File: config.mk
export PLATFORM = ihp-sg13g2
export DESIGN_NAME = fpu_issue_queue
export DESIGN_NICKNAME = d
export VERILOG_FILES = /design/src/rtl/fpu_issue_queue_pkg.sv /design/src/rtl/fpu_issue_queue_class_decode.sv /design/src/rtl/fpu_issue_queue.sv
export SDC_FILE = /design/constraint.sdc
export NUM_CORES = 1
export LEC_CHECK = 0
export BUFFER_PORTS_ARGS = -buffer_cell sg13g2_buf_4
export CAP_MARGIN = 10
export CORE_ASPECT_RATIO = 1.75
export CORE_MARGIN = 20
export CORE_UTILIZATION = 50
export CTS_CLUSTER_SIZE = 5
export DETAILED_ROUTE_END_ITERATION = 8
export PLACE_DENSITY = 0.79
export SLEW_MARGIN = 20
export SYNTH_ARGS = -nofsm -noshare
export SYNTH_HDL_FRONTEND = slang
export SYNTH_SLANG_ARGS = --single-unit
File: constraint.sdc
create_clock -name clk -period 1.55 [get_ports clk]
set_input_delay 0.0775 -clock clk [delete_from_list [all_inputs] [get_ports clk]]
set_output_delay 0.0775 -clock clk [all_outputs]
set_load 0.03 [all_outputs]
File: src/rtl/fpu_issue_queue_pkg.sv
// Shared FPU types: instruction word, float layout, opcode set and operand
// classes used by the issue queue and its class decoder.
package fpu_issue_queue_pkg;

  typedef enum logic [2:0] {
    FPU_ADD  = 3'd0,
    FPU_SUB  = 3'd1,
    FPU_MULT = 3'd2,
    FPU_DIV  = 3'd3,
    FPU_SQRT = 3'd4
  } fpu_op_t;

  typedef struct packed {
    logic        sign;
    logic [7:0]  exponent;
    logic [22:0] mantissa;
  } float_t;

  typedef struct packed {
    fpu_op_t    op;
    logic [1:0] rmode;
    float_t     opa;
    float_t     opb;
  } fpu_instruction_t;

  typedef enum logic [2:0] {
    NORMAL = 3'd0,
    ZERO   = 3'd1,
    DENORM = 3'd2,
    INF    = 3'd3,
    QNAN   = 3'd4,
    SNAN   = 3'd5
  } fpu_class_t;

  // Highest defined opcode; anything above is dropped at issue.
  localparam logic [2:0] FPU_OP_MAX = 3'd4;

  function automatic logic op_legal(input logic [2:0] op);
    return op <= FPU_OP_MAX;
  endfunction

endpackage

File: src/rtl/fpu_issue_queue_class_decode.sv
// fpu_class_decode: combinational single-precision operand classifier.
module fpu_class_decode
  import fpu_issue_queue_pkg::*;
(
  input  float_t     f,
  output fpu_class_t cls
);

  // Exponent all-zero / all-one selects the special encodings.
  always_comb begin
    cls = NORMAL;
    if (f.exponent == 8'h00) begin
      cls = (f.mantissa == '0) ? ZERO : DENORM;
    end else if (f.exponent == 8'hFF) begin
      if (f.mantissa == '0)      cls = INF;
      else if (f.mantissa[22])   cls = QNAN;
      else                       cls = SNAN;
    end
  end

endmodule

File: src/rtl/fpu_issue_queue.sv
// fpu_issue_queue: FIFO-buffered single-issue stage in front of the FPU core.
// Optional feature macro: FPU_OPCLASS_EN (registers operand classes at issue;
// when undefined, opa_class/opb_class are tied to NORMAL).
module fpu_issue_queue
  import fpu_issue_queue_pkg::*;
#(
  parameter int DEPTH = 4,
  parameter int CNT_W = $clog2(DEPTH) + 1
) (
  input  logic             clk,
  input  logic             rst_n,
  input  logic             in_valid,
  output logic             in_ready,
  input  fpu_instruction_t in_instr,
  input  logic             flush,
  output fpu_instruction_t iss_instr,
  output logic             iss_start,
  input  logic             core_done,
  output logic             busy,
  output logic             err_illegal,
  output logic [CNT_W-1:0] count,
  output fpu_class_t       opa_class,
  output fpu_class_t       opb_class
);

  localparam int PTR_W = $clog2(DEPTH);
  localparam logic [0:0] IDLE = 1'b0;
  localparam logic [0:0] BUSY = 1'b1;

  logic [0:0]       state;
  fpu_instruction_t mem [DEPTH];
  logic [PTR_W-1:0] wr_ptr, rd_ptr;
  fpu_instruction_t head;
  logic             empty, push, pop, head_legal;

  assign head       = mem[rd_ptr];
  assign empty      = (count == '0);
  // Ready depends only on registered count, so a same-cycle pop never
  // frees a slot early.
  assign in_ready   = (count != CNT_W'(DEPTH)) && !flush;
  assign push       = in_valid && in_ready;
  // core_done only matters while an op is outstanding.
  assign pop        = !empty && ((state == IDLE) || ((state == BUSY) && core_done));
  assign head_legal = op_legal(head.op);
  assign busy       = (state == BUSY);

  // Storage array, written at the tail on every accepted push.
  always_ff @(posedge clk) begin
    if (push) mem[wr_ptr] <= in_instr;
  end

  // Pointers and occupancy; flush wins over the normal update but the
  // head pop of the same cycle has already been consumed by the FSM.
  always_ff @(posedge clk or negedge rst_n) begin
    if (!rst_n) begin
      wr_ptr <= '0;
      rd_ptr <= '0;
      count  <= '0;
    end else if (flush) begin
      wr_ptr <= '0;
      rd_ptr <= '0;
      count  <= '0;
    end else begin
      if (push) wr_ptr <= wr_ptr + PTR_W'(1);
      if (pop)  rd_ptr <= rd_ptr + PTR_W'(1);
      case ({push, pop})
        2'b10:   count <= count + CNT_W'(1);
        2'b01:   count <= count - CNT_W'(1);
        default: count <= count;
      endcase
    end
  end

  // Issue FSM: pop the head when idle or when the current op completes;
  // illegal heads are dropped with an error pulse and leave the FSM idle.
  always_ff @(posedge clk or negedge rst_n) begin
    if (!rst_n) begin
      state       <= IDLE;
      iss_instr   <= '0;
      iss_start   <= 1'b0;
      err_illegal <= 1'b0;
    end else begin
      iss_start   <= 1'b0;
      err_illegal <= 1'b0;
      if (pop) begin
        if (head_legal) begin
          iss_instr <= head;
          iss_start <= 1'b1;
          state     <= BUSY;
        end else begin
          err_illegal <= 1'b1;
          state       <= IDLE;
        end
      end else if (core_done) begin
        state <= IDLE;
      end
    end
  end

`ifdef FPU_OPCLASS_EN
  fpu_class_t opa_cls_d, opb_cls_d;

  fpu_class_decode u_cls_a (.f(head.opa), .cls(opa_cls_d));
  fpu_class_decode u_cls_b (.f(head.opb), .cls(opb_cls_d));

  // Capture classes together with iss_instr so they describe the issued op.
  always_ff @(posedge clk or negedge rst_n) begin
    if (!rst_n) begin
      opa_class <= NORMAL;
      opb_class <= NORMAL;
    end else if (pop && head_legal) begin
      opa_class <= opa_cls_d;
      opb_class <= opb_cls_d;
    end
  end
`else
  assign opa_class = NORMAL;
  assign opb_class = NORMAL;
`endif

endmodule

==> results, run 1 <==
- The number of library cell types mapped by synthesis is 30.
- The hold violation total from the final report is 0.
- Summed over all instances, the cell type with the most area after synthesis is dfrbpq_1.
- The share of the synthesized area in the top cell type is 62.48%.
- The antenna violation net count after detailed routing is 0.
- Averaged over all synthesized cells, the footprint is 30.96 um^2.
- By area, the combinational part of the netlist is dominated by multiplexers.
- The library cell used most frequently in the layout, excluding fill and tap cells, is dfrbpq_1.
- The reported max-cap violation count is 0.
- The max-fanout violation count is 1.
- The port buffer count is 149.
- The transition at the pin with the smallest max-transition slack is 431.2 ps.
- The maximum number of pins on one net before global-route repair is 17.
- The starting density of the core is 51.05%.
- In this run, synthesis produced a sequential element count of 355.
- For this block, the initial DRC count from the detailed router was 302.
- The mux share of post-synthesis cell area is 31.80%.
- The synthesis-to-finish area growth is 34.97%.
- The iteration count of the initial detailed-routing pass is 4.
- The tightest min-delay check is of the in -> reg type.
- Tap insertion was completed with 0 tapcells.
- The instance count of the mapped netlist is 899.
- The post-route netlist has 18.58% of its cells at a drive strength greater than 1.
- Global routing used 8.546% of the available tracks.
- The worst setup path is launched from a register.
- The post-placement setup slack is 110.5 ps.
- The core box area is 0.05452 mm^2.
- In this run the tightest slew margin relative to its limit is 82.80%.
- Of the available clock period, the critical path in the final layout requires 94.98%.
- The worst-case IR drop observed on VDD is 0.01448 V.
- The tightest hold path in the finished design has a slack of 157.2 ps.
- The run finished, with violations left.
- The initial antenna violation count is 0.
- At the later pin of the worst-skew pair, clock insertion delay measures 310 ps.
- The largest fanout of any net on the critical path is 8.
- The final route contains 8,609 vias.
- Summed over all layers, the global routing overflow is 0.
- After filler insertion, the fill cell instance count of the layout stands at 2,145.
- The die width is 218.4 um.
- The area fraction in compound gates after synthesis is 0.5084%.
- The global placement routability congestion is 0.5168.
- The fraction of the core area covered by cells at the end of the flow is 68.90%.
- The vias per cell is 5.594.
- The library cells used most frequently in the layout, excluding fill and tap cells, are 355 x dfrbpq_1, 345 x mux2_1, 276 x tiehi.
- After layout, the design draws a total of 34,530 uW.
- At the worst endpoint, the arrival time is 1660 ps.
- Dividing the detail-routed wire length by the instance count gives 31.64 um.
- The tree is rooted in a buf_16.
- For this run, the number of Yosys warnings is 1.
- The die area is 0.07689 mm^2.
- After layout, the worst setup slack is 77.88 ps.
- The highest achievable clock rate is 679.3 MHz.
- The post-detailed-route DRC marker count is 0.
- In this run the deepest clock path goes through 3 buffers.
- The clock drives 355 sinks.
- The minimum clock period is 1472 ps.
- The post-synthesis instance area is 0.02783 mm^2.
- The xor/xnor share of the synthesized area is 0.1043%.
- The final max-slew violation count is 0.
- The floorplan has 81 rows.
- For this design the top-level I/O count stands at 156.
- The classification of the worst setup path is reg -> reg.
- The number of global-route vias before repair is 9,829.
- Yosys attributes the largest share of cell area to dfrbpq_1 62%, mux2_1 22%, mux4_1 9.3%.
- The leakage power total is 1.437 uW.
- Setup repair after global routing left no endpoint under its margin.
- In the final design database the tool counted 1,606 nets.
- The half-perimeter wire length after placement is 35,220 um.
- The maximum level of the CTS H-tree is 4.
- The overall routed net length is 48,690 um.
- The total CTS buffers is 88.
- 0 antenna diodes ended up in the layout.
- After Yosys synthesis, and, or, nand and nor cells account for 1.356% of the synthesized area.
- The checks that failed: max-fanout violations.
- The die span in y is 352.1 um.
- Summing the sequential cell areas from Yosys gives 62.48% of the chip area.
- Dividing total power by cell area gives a power density of 919.1 mW/mm^2.
- The setup clock skew after layout is 6.793 ps.
- The required time at the worst-slack endpoint is 1740 ps.
- The TritonCTS clock tree is done.
- The setup TNS after final layout is 0 ps.
- The global-route wire length before repair is 75,020 um.
- Among all flip-flop cells after synthesis, the most frequent one is dfrbpq_1.
- Setup violations remaining at the end of the flow were counted as 0.
- After clock tree synthesis, the clock-pin slew on the worst setup and hold paths is 20 ps.
- The element type at the critical path end is a register.
routing by layer:
metal / routed length, um / share of wire, % / GRT usage, %
Metal4: 338 / 0.69 / 0
Metal3: 20320 / 42 / 12.64
Metal2: 28030 / 58 / 22.71
Metal5: 0 / 0 / 0
worst max-delay path, cell delays in order, from the launching register on:
cell and delay [ps]:
dfrbpq_1 280, buf_1 350, buf_2 300, mux4_1 290
mux2_1 120
final timing paths:
check | from | end | slack [ps] | cells after the start
max | rd_ptr[0] | iss_instr[45] | 80 | 4
min | core_done | iss_instr[68] | 160 | 4
max reg2reg | rd_ptr[0] | iss_instr[45] | 80 | 4
min reg2reg | iss_instr[67] | iss_instr[67] | 290 | 2
max in group asynchronous | rst_n | iss_instr[61] | 630 | 4
min in group asynchronous | rst_n | iss_instr[27] | 380 | 2
through the flow:
| stage | cells | instance area (um^2) |
|---|---|---|
| 6_report | 1539 | 37570 |
| 3_3_place_gp | 1369 | 31980 |
| 3_5_place_dp | 1369 | 31980 |
| 4_1_cts | 1538 | 37550 |
| 2_1_floorplan | 1179 | 29870 |
| 5_1_grt | 1539 | 37570 |
timing repair:
action | CTS | global route
gates resized for setup | 0 | 1
hold buffers | 72 | 0
setup buffers | 0 | 1
endpoints found under the setup margin | 0 | 4
hold endpoints to repair | 284 | 0
where the power goes:
part | internal (uW) | switching, uW
Clock | 9050 | 3380
Combinational | 3180 | 2200
Sequential | 15800 | 961
Total | 28000 | 6540
logic make-up (layout without fill, tap and decap cells):
group,Yosys count,after routing
compound gates,15,15
mux,413,413
xor+xnor,2,2
flops,355,355
buf+inv,72,432
other cells,2,282
simple gates,40,40
synth_stat cells, types with 2 or more instances:
| master | instances |
|---|---|
| buf_4 | 32 |
| inv_1 | 3 |
| nor2_1 | 6 |
| nand2_1 | 4 |
| buf_8 | 7 |
| or2_1 | 3 |
| nor3_1 | 2 |
| xnor2_1 | 2 |
| and2_1 | 2 |
| mux4_1 | 68 |
| o21ai_1 | 4 |
| nor2_2 | 3 |
| buf_2 | 8 |
| nand3_1 | 4 |
| nand2b_1 | 6 |
| buf_1 | 18 |
| nand3b_1 | 3 |
| a21oi_1 | 10 |
| buf_16 | 4 |
| nor2b_1 | 2 |
| mux2_1 | 345 |
| dfrbpq_1 | 355 |
cell type report:
| class | count | area [um^2] | share of cell area (%) |
|---|---|---|---|
| Clock buffer | 97 | 4400 | 11.71 |
| Inverter | 3 | 16.33 | 0.04347 |
| Multi-Input combinational cell | 470 | 9399 | 25.02 |
| Sequential cell | 355 | 17390 | 46.29 |
| Tie cell | 282 | 2047 | 5.448 |
| Timing Repair Buffer | 332 | 4316 | 11.49 |
state kept, by name, summed over array words and instances (netlist names):
register,cells
mem,276
iss_instr,69
count,3
rd_ptr,2
wr_ptr,2
busy,1
err_illegal,1
iss_start,1
No activity file was read; power rests on OpenSTA's default activity.
==> run 2: changes to the inputs <==
--- a/config.mk
+++ b/config.mk
@@ -7,2 +7,3 @@
 export LEC_CHECK = 0
+export ABC_AREA = 1
 export BUFFER_PORTS_ARGS = -buffer_cell sg13g2_buf_4
@@ -14,3 +15,3 @@
 export DETAILED_ROUTE_END_ITERATION = 8
-export PLACE_DENSITY = 0.79
+export PLACE_DENSITY = 0.78
 export SLEW_MARGIN = 20
--- a/constraint.sdc
+++ b/constraint.sdc
@@ -3,2 +3,2 @@
 set_output_delay 0.0775 -clock clk [all_outputs]
-set_load 0.03 [all_outputs]
+set_load 0.01 [all_outputs]
==> results, run 2 <==
- The antenna violation net count after detailed routing is 0 (unchanged).
- The initial antenna violation count was 0 (unchanged).
- The portion of the post-synthesis area used by sequential elements is 57.37% (-5.1 points).
- The min-delay analysis places its worst path in the category in -> reg.
- The fraction of the core area covered by cells at the end of the flow is 66.94% (-2.0 points).
- The number of instances on the worst hold path is 3 (-1).
- The worst slew slack as a fraction of its limit came to 89.53% (+6.7 points).
- The flop-to-flop setup slack is 120 ps (+50 ps).
- The worst setup path is of the reg -> reg kind.
- The total routing resource utilization after global routing is 9.882% (+1.3 points).
- The most frequent cell after synthesis is o21ai_1.
- The setup violation total in the final timing report is 0 (unchanged).
- The net switching power came to 10,790 uW (+65%).
- The area used by multi-input combinational logic came to 0.01002 mm^2 (+6.7%).
- The leakage power total was 1.578 uW (+9.8%).
- The synthesized flop and latch total was 355 (unchanged).
- The fraction of final layout cells with drive strength greater than 1 is 18.36% (-0.22 points).
- The overall routed net length is 62,260 um (+28%).
- The critical register-to-register path startpoint is rd_ptr[0].
- In this run the most critical hold path is launched from in_instr[42].
- The largest area contributor in the synthesized netlist is dfrbpq_1.
- The highest achievable clock rate came to 701.5 MHz (+3.3%).
- The remaining global-route overflow is 0 (unchanged).
- The total CTS buffers is 88 (unchanged).
- Setup repair after global routing left no endpoint under its margin.
- The mean post-synth cell area is 16.85 um^2 (-46%).
- The total power is 41,790 uW (+21%).
- By area the synthesized netlist is led by dfrbpq_1 57%, o21ai_1 14%, nand2_1 7.1%.
- The iteration count of the initial detailed-routing pass is 5 (+1).
- The minimum clock period is 1426 ps (-46.60 ps).
- The peak per-stage delay on the critical path came to 220 ps (-130 ps).
- The register cell area after layout is 0.01739 mm^2 (about the same).
- The cell family contributing the most delay on the critical path is buffers and inverters.
- The transition at the pin with the smallest max-transition slack is 262.6 ps (-168.6 ps).
- The row count is 85 (+4.9%).
- The post-detailed-route DRC marker count came to 0 (unchanged).
- Ranked by instance count, the synthesized netlist is headed by 481 x o21ai_1, 355 x dfrbpq_1, 296 x nand2_1.
- The half-perimeter wire length after placement is 45,840 um (+30%).
- The worst slack on hold paths is 30.38 ps (-126.8 ps).
- The number of clock sinks seen by CTS is 355 (unchanged).
- The number of tap cells inserted is 0 (unchanged).
- For this run, the leading register cell type out of synthesis is dfrbpq_1.
- The flow ran to the end, but the final reports show violations.
- From synthesis to final layout, the design area changed by 31.81%.
- The final instance count without filler cells is 2,494 (+62%).
- The maximum number of pins on one net before global-route repair is 17 (unchanged).
- The instance count of the mapped netlist is 1,799 (+100%).
- The number of filler cells placed in the layout is 2,741 (+28%).
- The switching share of power was 25.83% (+6.9 points).
- The number of global-route vias before repair is 13.97k (+42%).
- The register clock-pin slew on the reported worst setup and hold paths is 20 ps (about the same).
- The combinational cell fraction of total power is 24.0% (+8.4 points).
- The number of flip-flops in the largest register came to 276 (unchanged).
- The signal on the critical path passes through buf_4 -> a21oi_2 -> o21ai_1 -> nand2_1 -> inv_1 -> o21ai_1 -> nand2_2 -> buf_4 -> buf_4 -> buf_2 -> nand2_2 -> nand2_2.
- The kind of launch point of the worst setup path is a register.
- The reported max-cap violation count came to 0 (unchanged).
- The routed via count is 14.03k (+63%).
- The buffer depth of the longest clock path came to 3 (unchanged).
- The starting density of the core is 50.79% (-0.26 points).
- The largest fanout of any net on the critical path is 8 (unchanged).
- The count of buffering cells on the critical path with inverters included came to 5 (+3).
- The hold violation total from the final report came to 0 (unchanged).
- The setup TNS after final layout was 0 ps (unchanged).
- The cell-internal power came to 31,000 uW (+11%).
- The maximum level of the CTS H-tree is 4 (unchanged).
- The vias per cell is 5.626 (+0.57%).
- The count of warnings emitted by yosys came to 1 (unchanged).
- The TritonCTS clock tree is done.
- The starting DRC count in detailed routing is 898 (+200%).
- The global placement routability congestion is 0.5101 (-1.3%).
- The number of library cell types mapped by synthesis was 23 (-23%).
- In the layout the commonest cells are 481 x o21ai_1, 354 x dfrbpq_1, 295 x nand2_1.
- The port buffer count came to 149 (unchanged).
- The detailed-route wire length per cell is 24.96 um (-21%).
- The element type at the critical path end is a register.
- The data arrival at the endpoint of the critical path is 1620 ps (-40 ps).
- In this run the critical register-to-register path is captured at iss_instr[19].
- The required time at the worst-slack endpoint came to 1740 ps (about the same).
- The number of top-level pins is 156 (unchanged).
- The path with the worst hold slack has its endpoint at mem[3][42].
- The share of the synthesized area in the top cell type is 57.37% (-5.1 points).
- The power share of the sequential group is 46.1% (-2.3 points).
- The worst ir drop on vdd was 0.03158 V (+120%).
- The CTS root buffer is buf_16.
- The library cell used most frequently in the layout, excluding fill and tap cells, is o21ai_1.
- The global-route wire length before repair is 95,880 um (+28%).
- The register with the most flip-flops in the final layout is mem.
- The power density over the cells is 1046 mW/mm^2 (+14%).
- The count of cells along the worst register-to-register path was 12 (+8).
- The instance count after placement with tap cells included came to 2,333 (+70%).
- The final reports fail on max-fanout violations.
- The count of antenna diodes in the layout was 0 (unchanged).
- The net total in the final layout is 2,561 (+59%).
- The die span in y was 365.7 um (+3.9%).
- The final max-slew violation count is 0 (unchanged).
- The setup clock skew after layout is 8.518 ps (+1.725 ps).
- The die area was 0.08270 mm^2 (+7.6%).
- The die width came to 226.1 um (+3.6%).
- The core box area is 0.05968 mm^2 (+9.5%).
- The post-synthesis instance area came to 0.03031 mm^2 (+8.9%).
- The share of power burned in the clock network is 29.9% (-6.1 points).
- The largest registers in the layout are mem x276, iss_instr x69, count x3.
- The final clock period utilization by the worst path was 91.97% (-3.0 points).
- The cell at the slowest stage of the critical path is dfrbpq_2.
- The clock latency of the later-clocked register in the worst-skew pair is 320 ps (about the same).
- The max-fanout violation count is 1 (unchanged).
-- run 2: layout make-up --
type | count | area share, %
inverters | 152 | 2.080
multi-input cells | 1149 | 25.09
clock buffers | 97 | 11.01
flip-flops and latches | 355 | 43.53
tie cells | 282 | 5.123
repair buffers | 459 | 13.16
-- run 2: metal layers --
layer	track usage (%)	routed length [um]
Metal2	27.37	35720
Metal5	0	34
Metal4	0.3769	2950
Metal3	13.41	23550
-- run 2: timing repair --
item | CTS | global route
hold buffers | 57 | 2
setup buffers | 0 | 5
hold endpoints to repair | 193 | 5
setup endpoints to repair | 0 | 78
gates resized for setup | 0 | 5
-- run 2: stage by stage --
step,instance area [um^2],worst slack (ps)
after floorplan,32340,414.3
after global placement,34520,88.00
after detailed placement,34520,29.55
after CTS,39850,32.64
after global routing,39950,7.888
final,39950,124.5
-- run 2: power by group through the flow --
stage	logic [uW]	clock network, uW	registers, uW
after detailed placement	9700	0	19300
after global placement	9360	0	19200
final	10000	12500	19300
after global routing	11200	12900	19500
after floorplan	6890	0	19000
after CTS	9960	12500	19300
-- run 2: worst reg2reg max path, delay by kind of cell, from the launching register on --
family	cells	stage delay, ps
AND/OR/NAND/NOR	4	270
flip-flops	1	220
buffers and inverters	5	610
AO/OA/AOI/OAI	3	230
-- run 2: logic make-up after synthesis --
kind of cell	count (synthesis)	share of synthesized area, %
AO/OA/AOI/OAI	555	16.63
AND/OR/NAND/NOR	593	16.38
buffers and inverters	293	9.518
flip-flops	355	57.37
XOR/XNOR	1	0.04789
other	2	0.04789
-- run 2: how the worst max path moves through the flow --
stage,startpoint,endpoint,slack (ps),cells past startpoint
after floorplan,rd_ptr[0],iss_instr[10],410,13
after global placement,rd_ptr[0],iss_instr[12],90,11
after detailed placement,rd_ptr[0],iss_instr[29],30,11
after CTS,rd_ptr[0],iss_instr[30],30,11
after global routing,count[0],mem[2][63],8,10
final,rd_ptr[0],iss_instr[19],120,12
